`src/rtl/mem_bus_arbiter.sv`:
```
// rtl/mem_bus_arbiter.sv - two-master round-robin memory bus arbiter with bus watchdog
module mem_bus_arbiter #(
   parameter int TIMEOUT_CYCLES = 1024
) (
   input  logic        clk,
   input  logic        rst,
   // master 0 (CPU)
   input  logic [31:0] m0_addr,
   input  logic [31:0] m0_data_out,
   input  logic [3:0]  m0_data_mask,
   input  logic        m0_rd_req,
   input  logic        m0_wr_req,
   output logic [31:0] m0_data_in,
   output logic        m0_done,
   output logic        m0_timeout,
   // master 1 (DMA / video fetch)
   input  logic [31:0] m1_addr,
   input  logic [31:0] m1_data_out,
   input  logic [3:0]  m1_data_mask,
   input  logic        m1_rd_req,
   input  logic        m1_wr_req,
   output logic [31:0] m1_data_in,
   output logic        m1_done,
   output logic        m1_timeout,
   // slave side
   output logic [31:0] s_addr,
   output logic [31:0] s_data_out,
   output logic [3:0]  s_data_mask,
   output logic        s_rd_req,
   output logic        s_wr_req,
   input  logic [31:0] s_data_in,
   input  logic        s_done,
   // status
   output logic        busy,
   output logic        owner
);

   // Counter is sized so TIMEOUT_CYCLES-1 is its largest reachable value;
   // GRANT always exits there, so it never wraps.
   localparam int CW = (TIMEOUT_CYCLES > 1) ? $clog2(TIMEOUT_CYCLES) : 1;
   localparam logic [CW-1:0] CNT_LAST = CW'(TIMEOUT_CYCLES - 1);

   typedef enum logic {
      ST_IDLE  = 1'b0,
      ST_GRANT = 1'b1
   } state_t;

   state_t          state_q, state_d;
   logic            owner_q, owner_d;
   logic            last_owner_q, last_owner_d;
   logic [CW-1:0]   cnt_q, cnt_d;

   logic            in_grant;
   logic            m0_any, m1_any;
   logic            own_rd, own_wr;
   logic            xfer_done, xfer_timeout, xfer_withdraw;

   // Request decode and end-of-transfer conditions for the current owner
   always_comb begin
      in_grant      = (state_q == ST_GRANT);
      m0_any        = m0_rd_req | m0_wr_req;
      m1_any        = m1_rd_req | m1_wr_req;
      own_rd        = owner_q ? m1_rd_req : m0_rd_req;
      own_wr        = owner_q ? m1_wr_req : m0_wr_req;
      // s_done wins over a coincident deadline
      xfer_done     = in_grant & s_done;
      xfer_timeout  = in_grant & ~s_done & (cnt_q == CNT_LAST);
      xfer_withdraw = in_grant & ~s_done & ~(own_rd | own_wr);
   end

   // Slave-side mux: owner's signals while granted, master 0 otherwise with requests forced low
   always_comb begin
      s_addr      = m0_addr;
      s_data_out  = m0_data_out;
      s_data_mask = m0_data_mask;
      s_rd_req    = 1'b0;
      s_wr_req    = 1'b0;
      if (in_grant) begin
         if (owner_q) begin
            s_addr      = m1_addr;
            s_data_out  = m1_data_out;
            s_data_mask = m1_data_mask;
         end
         s_rd_req = own_rd;
         s_wr_req = own_wr;
      end
   end

   // Master-side strobes go only to the owner; read data is broadcast
   always_comb begin
      m0_data_in = s_data_in;
      m1_data_in = s_data_in;
      m0_done    = xfer_done    & ~owner_q;
      m1_done    = xfer_done    &  owner_q;
      m0_timeout = xfer_timeout & ~owner_q;
      m1_timeout = xfer_timeout &  owner_q;
      busy       = in_grant;
      owner      = owner_q;
   end

   // Arbitration and watchdog next-state logic
   always_comb begin
      state_d      = state_q;
      owner_d      = owner_q;
      last_owner_d = last_owner_q;
      cnt_d        = cnt_q;
      case (state_q)
         ST_IDLE: begin
            if (m0_any || m1_any) begin
               state_d = ST_GRANT;
               cnt_d   = '0;
               if (m0_any && m1_any) begin
                  owner_d = ~last_owner_q;
               end else begin
                  owner_d = m1_any;
               end
            end
         end
         ST_GRANT: begin
            if (xfer_done || xfer_timeout || xfer_withdraw) begin
               // Every exit passes through IDLE, giving the turnaround cycle
               state_d      = ST_IDLE;
               last_owner_d = owner_q;
            end else begin
               cnt_d = cnt_q + 1'b1;
            end
         end
         default: begin
            state_d = ST_IDLE;
         end
      endcase
   end

   // State registers; reset abandons any transfer without a strobe
   always_ff @(posedge clk) begin
      if (rst) begin
         state_q      <= ST_IDLE;
         owner_q      <= 1'b0;
         last_owner_q <= 1'b1;
         cnt_q        <= '0;
      end else begin
         state_q      <= state_d;
         owner_q      <= owner_d;
         last_owner_q <= last_owner_d;
         cnt_q        <= cnt_d;
      end
   end

endmodule

```
`config.mk`:
```
export PLATFORM = asap7
export DESIGN_NAME = mem_bus_arbiter
export DESIGN_NICKNAME = d
export VERILOG_FILES = /design/src/rtl/mem_bus_arbiter.sv
export SDC_FILE = /design/constraint.sdc
export NUM_CORES = 1
export LEC_CHECK = 0
export BUFFER_PORTS_ARGS = -buffer_cell BUFx4_ASAP7_75t_R
export CAP_MARGIN = 25
export CORE_MARGIN = 1.5
export CORE_UTILIZATION = 30
export CORNER = TC
export CTS_CLUSTER_SIZE = 30
export DETAILED_ROUTE_END_ITERATION = 10
export PLACE_DENSITY = 0.77
export SYNTH_ARGS = -nofsm -noshare
export SYNTH_HDL_FRONTEND = slang
export SYNTH_SLANG_ARGS = --single-unit
```
`constraint.sdc`:
```
# times in ps, capacitances in fF
create_clock -name clk -period 280 [get_ports clk]
set_input_delay 42 -clock clk [delete_from_list [all_inputs] [get_ports clk]]
set_output_delay 42 -clock clk [all_outputs]
set_load 0.5 [all_outputs]
```
Yosys cells after proc, flatten, opt, wreduce, memory -nomap -nowiden
Cells that the tools add are included.
{"block": "classes", "addsub": 1, "n_eq_ne": 3, "muxes": 17, "bitwise": 16, "reduce_logical": 7}
{"operator": "32-bit 2-to-1 mux", "n": 4}
{"operator": "10-bit 2-to-1 mux", "n": 2}
{"operator": "10-bit case mux with 2 select lines", "n": 1}
{"operator": "10-bit by 1-bit adder with 10-bit output, second input constant", "n": 1}
{"operator": "10-bit == test, second input constant", "n": 1}
{"operator": "1-bit AND", "n": 8}
{"operator": "4-bit 2-to-1 mux", "n": 2}
{"operator": "1-bit 2-to-1 mux", "n": 7}
{"operator": "2-bit AND reduction", "n": 3}
{"operator": "1-bit NOT", "n": 5}
{"operator": "2-bit inequality test, second input constant", "n": 2}
{"operator": "1-bit logical OR", "n": 3}
{"operator": "1-bit bitwise OR", "n": 3}
{"operator": "1-bit case mux with 2 select lines", "n": 1}
{"operator": "1-bit logical AND", "n": 1}
{"block": "word_totals", "register_bits": 13, "input_bits": 175}

Depth between registers and ports, before layout
Gate-level depths: netlist of run 1.
{"block": "depth", "word_depth": 7, "mapped_depth": 7, "mapped_depth_nobuf": 4}

Worst setup path before layout of run 1
OpenSTA, ideal clock, no wires.
{"block": "synth_timing", "path_kind": "reg2reg", "start": "register cnt_q[2]", "end": "register cnt_q[6]", "arrival_ps": 248.5, "path_slack_ps": 11.4, "stages_incl_launch_ff": 7, "path_cell_list": "DFFHQNx1 -> OR5x1 -> OR4x1 -> BUFx6f -> BUFx12f -> NAND3x2 -> OA211x2"}
{"block": "synth_between", "elab_chain_len": 6}
{"item": "from (decl)", "line_no": "51", "text": "logic [CW-1:0] cnt_q, cnt_d;"}
{"item": "from (signal assigned)", "line_no": "145", "text": "cnt_q <= cnt_d;"}
{"item": "branches (longest 6 deep; another with 10-bit by 1-bit adder with 10-bit output)"}
Parallel ways; which one is timed is not known. The select of a mux whose other input is x is not followed.
A chain may end at the register's enable or synchronous reset.

Final worst setup path of run 1
{"block": "layout_timing", "start": "register cnt_q[6]", "end": "output port m0_timeout"}
{"block": "layout_between", "elab_chain_len": 3}
{"item": "10-bit == test", "line_no": "67", "text": "xfer_timeout = in_grant & ~s_done & (cnt_q == CNT_LAST);"}
{"item": "1-bit AND", "line_no": "67"}
{"item": "1-bit AND", "line_no": "95", "text": "m0_timeout = xfer_timeout & ~owner_q;"}
{"item": "to (decl)", "line_no": "15", "text": "output logic m0_timeout,"}
No other way between the ends.

==> results.md, run 1 <==
* Shortest clock period the worst path allows after layout at 297 ps
* Post-Layout Inst Area at 55.0 um^2
* Routed Antenna Nets at 0
* Yosys top cell area share at 20.8%
* F_max at 3.37 GHz
* Vias in the first global route at 3,275
* Final weighted congestion of routability-driven global placement at 0.546
* Kind of end point of the critical path: primary output
* PnR worst setup slack at -16.8 ps
* CP Launch Point: cnt_q[6]
* Diode insertion count for antenna repair at 0
* Cell area after synthesis at 31.9 um^2
* Global-route wire length before repair at 1940 um
* Maximum clock path buffer count at 2
* Actual slew at the worst max-slew pin at 56.5 ps
* Final routed wire length divided by cell count at 2.45 um
* Worst hold path type: in2reg
* CP max-delay cell: DFFHQNx1
* CP max FO at 5
* Post-synthesis sequential area ratio at 11.9%
* Maximum number of pins on one net before global-route repair at 69
* MaxCap Viol Count at 0
* Setup CP Type: reg2out
* GRT Residual Overflow at 0
* Synth cell types at 31
* R2r startpoint: cnt_q[9]
* Final number of setup-violating endpoints at 63
* Synth Net Count at 498
* Clock network latency to the later pin of the worst-skew pair at 42 ps
* Setup repair after global routing missed its margin: yes
* Drt via density at 6.49
* Power density over the cells at 4550 nW/um^2
* Cells taking the most area after synthesis: AND2x2 (21%), AO21x1 (20%), BUFx2 (18%)
* Status: finished, violations left
* Final core utilization at 53.6%
* Number of CTS-inserted buffers at 3
* Total global-route track usage at 8.50%
* Cell-by-cell listing of the critical path: OR5x1 -> OR4x1 -> BUFx6f -> NOR2x2 -> BUFx6f
* Overall die height at 13.3 um
* Yosys warning count at 1
* Slew HR at 82.3%
* Most frequent CP cell: BUFx6f
* Maximum level of the CTS H-tree at 1
* Skew final at 2.60 ps
* Critical Path Max Stage Delay at 57 ps
* I/O pin total at 315
* Residual DRC at 0
* Worst setup slack before clock tree synthesis at 10.0 ps
* Post-synthesis area per instance at 0.0988 um^2
* Final hold vios at 0
* Placeable core region at 102 um^2
* Starting density of the core at 31.1%
* Critical path buffers and inverters at 2
* Arrival time of the worst setup path at 255 ps
* Register clock-pin slew on the reported worst setup and hold paths at 24 ps
* Final hold slack at 39.5 ps
* Startpoint of the worst hold path: rst
* Number of nets in the finished design at 671
* Number of standard-cell rows in the floorplan at 37
* Final wirelength at 1390 um
* Root buffer cell: BUFx2
* Startpoint Class: flip-flop
* Post-synth top area cell: AND2x2
* CP Data Required Time at 238 ps
* DP HPWL at 1160 um
* Fraction of final layout cells sized beyond drive strength 1 at 72.1%
* Period utilization at 106%
* Leak pwr at 63.1 nW
* Die area at 177 um^2
* 1st-iter DRT viols at 47
* Delay-heaviest family, CP: simple AND/OR/NAND/NOR gates
* Worst vdd ir at 1470 uV
* Cts hold-fix bufs at 0
* First-pass iteration count of the detailed router at 2
* TritonCTS clock tree: built
* Number of buffers added on ports at 218
* Share of flip-flops with an asynchronous set or reset after synthesis at 0%
* Pins Over Slew Limit at 0
* Die outline width at 13.3 um
* Synthesized instance count at 323
* Filler cells at 533
* Clock sink count at 13
* Area after DPL at 51.5 um^2
* Post-Route Setup TNS at -355 ps
* Main flop type after synthesis: DFFHQNx1
* Number of flip-flops and latches in the synthesized netlist at 13
* Via Count at 3,693
* Failing checks: setup timing
* Syn-to-layout area delta at 72.3%
cell families (layout without fill, tap and decap cells):
logic type | Yosys count | in the layout | synth area share (%)
buffers and inverters | 96 | 268 | 22.3
AND/OR/NAND/NOR | 118 | 118 | 34.7
AO/OA/AOI/OAI | 96 | 96 | 31.1
flip-flops | 13 | 13 | 11.9
sequential cells by signal, indices dropped and copies added (netlist names):
signal	cells
busy	1
cnt_q	10
last_owner_q	1
owner	1
timing repair:
| action | CTS | global route |
|---|---|---|
| resized for setup | 11 | 35 |
| cloned | 1 | 3 |
| pin swaps | 2 | 12 |
| setup buffers | 3 | 10 |
| endpoints found under the setup margin | 63 | 73 |
cells in the final DEF, fill, tap and decap left out, types with 2 or more instances in the layout:
master / netlist / routed
BUFx4: 0 / 206
AO21x1: 74 / 74
AND2x2: 76 / 66
BUFx3: 0 / 25
DFFHQNx1: 13 / 13
INVx1: 12 / 11
AND2x4: 0 / 10
BUFx6f: 3 / 8
BUFx4f: 1 / 8
OR4x1: 7 / 7
NOR2x1: 10 / 7
AND3x1: 5 / 5
AOI211x1: 5 / 5
OA21x2: 5 / 5
BUFx2: 79 / 5
OR2x2: 4 / 4
NOR2x2: 0 / 3
OR5x1: 3 / 3
NOR3x1: 3 / 3
AOI21x1: 3 / 3
AO31x2: 3 / 3
OR4x2: 2 / 2
AND4x1: 2 / 2
OR3x1: 2 / 2
BUFx12f: 1 / 2
per-layer routing:
layer  track usage (%)  part of all wire [%]  vias to the layer above  wire [um]
M2                17.6                    32                     1744        445
M5                4.06                    10                       61        140
M7                   0                     0                        -          0
M3                13.3                    37                      369        521
M6                1.87                   2.0                        4         28
M1                   -                     -                     1369          -
M4                6.32                    18                      146        256
cell type report:
cell class	instances	area, um^2	area share, %
Sequential cell	13	3.79	6.89
Clock buffer	4	0.292	0.530
Timing Repair Buffer	252	26.4	48.1
Inverter	12	0.539	0.981
Tap cell	74	2.16	3.92
Multi-Input combinational cell	214	21.8	39.6
through the flow:
stage,std cells,power [mW]
after floorplan,323,0.123
after global placement,548,0.209
after detailed placement,548,0.210
after CTS,556,0.242
after global routing,569,0.260
final,569,0.250
final timing paths:
check	to	slack, ps	cells after the start
setup / recovery	m0_timeout	-17	5
hold / removal	cnt_q[0]	40	3
setup reg to reg	cnt_q[6]	4	6
hold reg to reg	cnt_q[9]	53	1
synthesized netlist by cell type, types with 2 or more instances:
cell type  number
BUFx2          79
AND2x2         76
AO21x1         74
DFFHQNx1       13
INVx1          12
NOR2x1         10
OR4x1           7
AND3x1          5
AOI211x1        5
OA21x2          5
OR2x2           4
AO31x2          3
AOI21x1         3
BUFx6f          3
NOR3x1          3
OR5x1           3
AND4x1          2
OR3x1           2
OR4x2           2
worst register-to-register path: cells and delay by family, from the launching register on:
family                 cells  stage delay (ps)
and+or+nand+nor            2               99
AOI/OAI and AO/OA          2               61
DFF                        1               59
buffers and inverters      2               54
report_power, final:
| part | switching, mW | internal, mW |
|---|---|---|
| Combinational | 0.0463 | 0.114 |
| Clock | 0.0178 | 0.0145 |
| Sequential | 0.00127 | 0.0564 |
Power figures use the tool's default switching activity.
==> inputs of run 2 (changes only) <==
- clock period: 280 -> 361 ps (I/O delays scaled with it)
==> run 2 against run 1 <==
  * The run now ends clean
  * Final area shrank 6.7%
  * Core utilization fell by 3.6 points
  * Non-clock buffer count decreased by 23
  * Clock skew grew 2.3 ps
  * Critical path depth decreased by 1
  * Total power is 22% lower
  * Largest cell class unchanged
==> results.md, run 2 (synthesis results as in run 1) <==
* Skew final at 4.86 ps
* Logic gate share of total power at 59.1%
* Number of buffers added on ports at 218
* Internal power of the cells at 146 uW
* Power share of the sequential group at 23.0%
* Syn-to-layout area delta at 60.8%
* Slew HR at 75.2%
* Shortest clock period the worst path allows after layout at 345 ps
* Fraction of final layout cells sized beyond drive strength 1 at 69.9%
* Die outline width at 13.3 um
* CP Data Required Time at 307 ps
* TritonCTS clock tree: built
* 1st-iter DRT viols at 67
* Arrival time of the worst setup path at 291 ps
* Most frequent cells in the layout: BUFx4 (218), AND2x2 (76), AO21x1 (74), DFFHQNx1 (13), INVx1 (12)
* Residual DRC at 0
* Register clock-pin slew on the reported worst setup and hold paths at 28 ps
* Slack of the worst reg-to-reg path at 56 ps
* Post-cts repair resize count at 0
* Final wirelength at 1300 um
* Global-route wire length before repair at 1920 um
* Setup repair after global routing missed its margin: no
* Via Count at 3,481
* Maximum level of the CTS H-tree at 1
* CP max FO at 8
* M3 wire length at 460 um
* F_max at 2.90 GHz
* Final core utilization at 50.0%
* Status: complete, no violations
* Root buffer cell: BUFx2
* Maximum clock path buffer count at 2
* Power density over the cells at 3790 nW/um^2
* Diode insertion count for antenna repair at 0
* Area of combinational cells with multiple inputs at 21.0 um^2
* DP HPWL at 1140 um
* Leak pwr at 54.5 nW
* Filler cells at 515
* Largest register FFs at 10
* Placeable core region at 102 um^2
* Largest register by flop count: cnt_q
* Area taken by flip-flops and latches at 3.79 um^2
* Number of standard-cell rows in the floorplan at 37
* GRT Residual Overflow at 0
* Kind of end point of the critical path: primary output
* Worst vdd ir at 1240 uV
* Startpoint Class: flip-flop
* Setup Fix Bufs, Post-CTS at 0
* Period utilization at 95.6%
* Cts hold-fix bufs at 0
* Vias in the first global route at 3,242
* Actual slew at the worst max-slew pin at 79.3 ps
* Final hold vios at 0
* M4 routed WL at 246 um
* Pins Over Slew Limit at 0
* Number of nets in the finished design at 648
* Clock network latency to the later pin of the worst-skew pair at 43 ps
* Final routed wire length divided by cell count at 2.38 um
* Maximum number of pins on one net before global-route repair at 51
* Drt via density at 6.38
* Clock network fraction of design power at 17.9%
* Final number of setup-violating endpoints at 0
* Wl on M2 at 428 um
* I/O pin total at 315
* Fraction of power spent switching nets at 24.8%
* Total global-route track usage at 8.42%
* Setup CP Type: reg2out
* Final weighted congestion of routability-driven global placement at 0.554
* Overall die height at 13.3 um
* MaxCap Viol Count at 0
* Number of CTS-inserted buffers at 3
* Worst hold path type: in2reg
* Switching power total at 48.3 uW
* Clock sink count at 13
* Starting density of the core at 31.1%
* Most common cell after layout, fill and taps aside: BUFx4
* Die area at 177 um^2
* Final hold slack at 47.1 ps
* First-pass iteration count of the detailed router at 2
* Routed Antenna Nets at 0
* Post-Route Setup TNS at 0 ps
-- run 2: changes by cell type in the layout (fill, tap and decap cells not counted), moves of 5 or more --
cell,before,now
AND2x4,10,0
BUFx4f,8,0
AND2x2,66,76
BUFx3,25,8
BUFx6f,8,3
BUFx4,206,218
-- run 2: final timing paths --
kind / from / endpoint / cells after the start
worst max-delay path: cnt_q[6] / m1_timeout / 4
worst min-delay path: rst / cnt_q[0] / 3
worst max register to register: cnt_q[3] / cnt_q[6] / 5
worst min register to register: cnt_q[9] / cnt_q[9] / 1
-- run 2: stage by stage --
stage               setup slack [ps]  power, mW  cells  area, um^2
finish                          15.9      0.195    546        51.3
global route                    5.05      0.202    546        51.3
CTS                             15.5      0.196    546        51.3
detailed placement              52.5      0.163    542        50.9
global placement                55.5      0.162    542        50.9
floorplan                       89.1     0.0956    323        31.9
-- run 2: power groups by stage --
stage                     registers (mW)  logic, mW  clock network [mW]
after detailed placement          0.0466      0.116                   0
after CTS                         0.0448      0.116              0.0349
after global routing              0.0448      0.120              0.0364
final                             0.0447      0.115              0.0348
after floorplan                   0.0463     0.0492                   0
after global placement            0.0465      0.116                   0
-- run 2: cell type report --
class | instances | area share [%]
Multi-Input combinational cell | 214 | 41.0
Timing Repair Buffer | 229 | 45.6
Tap cell | 74 | 4.21
Sequential cell | 13 | 7.39
Clock buffer | 4 | 0.824
Inverter | 12 | 1.02
-- run 2: layer usage --
layer / vias to the layer above / track usage [%]
M5: 64 / 3.74
M7: - / 0
M6: 2 / 1.87
M2: 1615 / 16.9
M4: 146 / 6.88
M3: 331 / 13.4
M1: 1323 / -
-- run 2: critical path, cell delays in order, from the launching register on --
cell      delay, ps
DFFHQNx1         71
OR5x1            61
OR4x1            70
NOR2x1           18
BUFx4            27
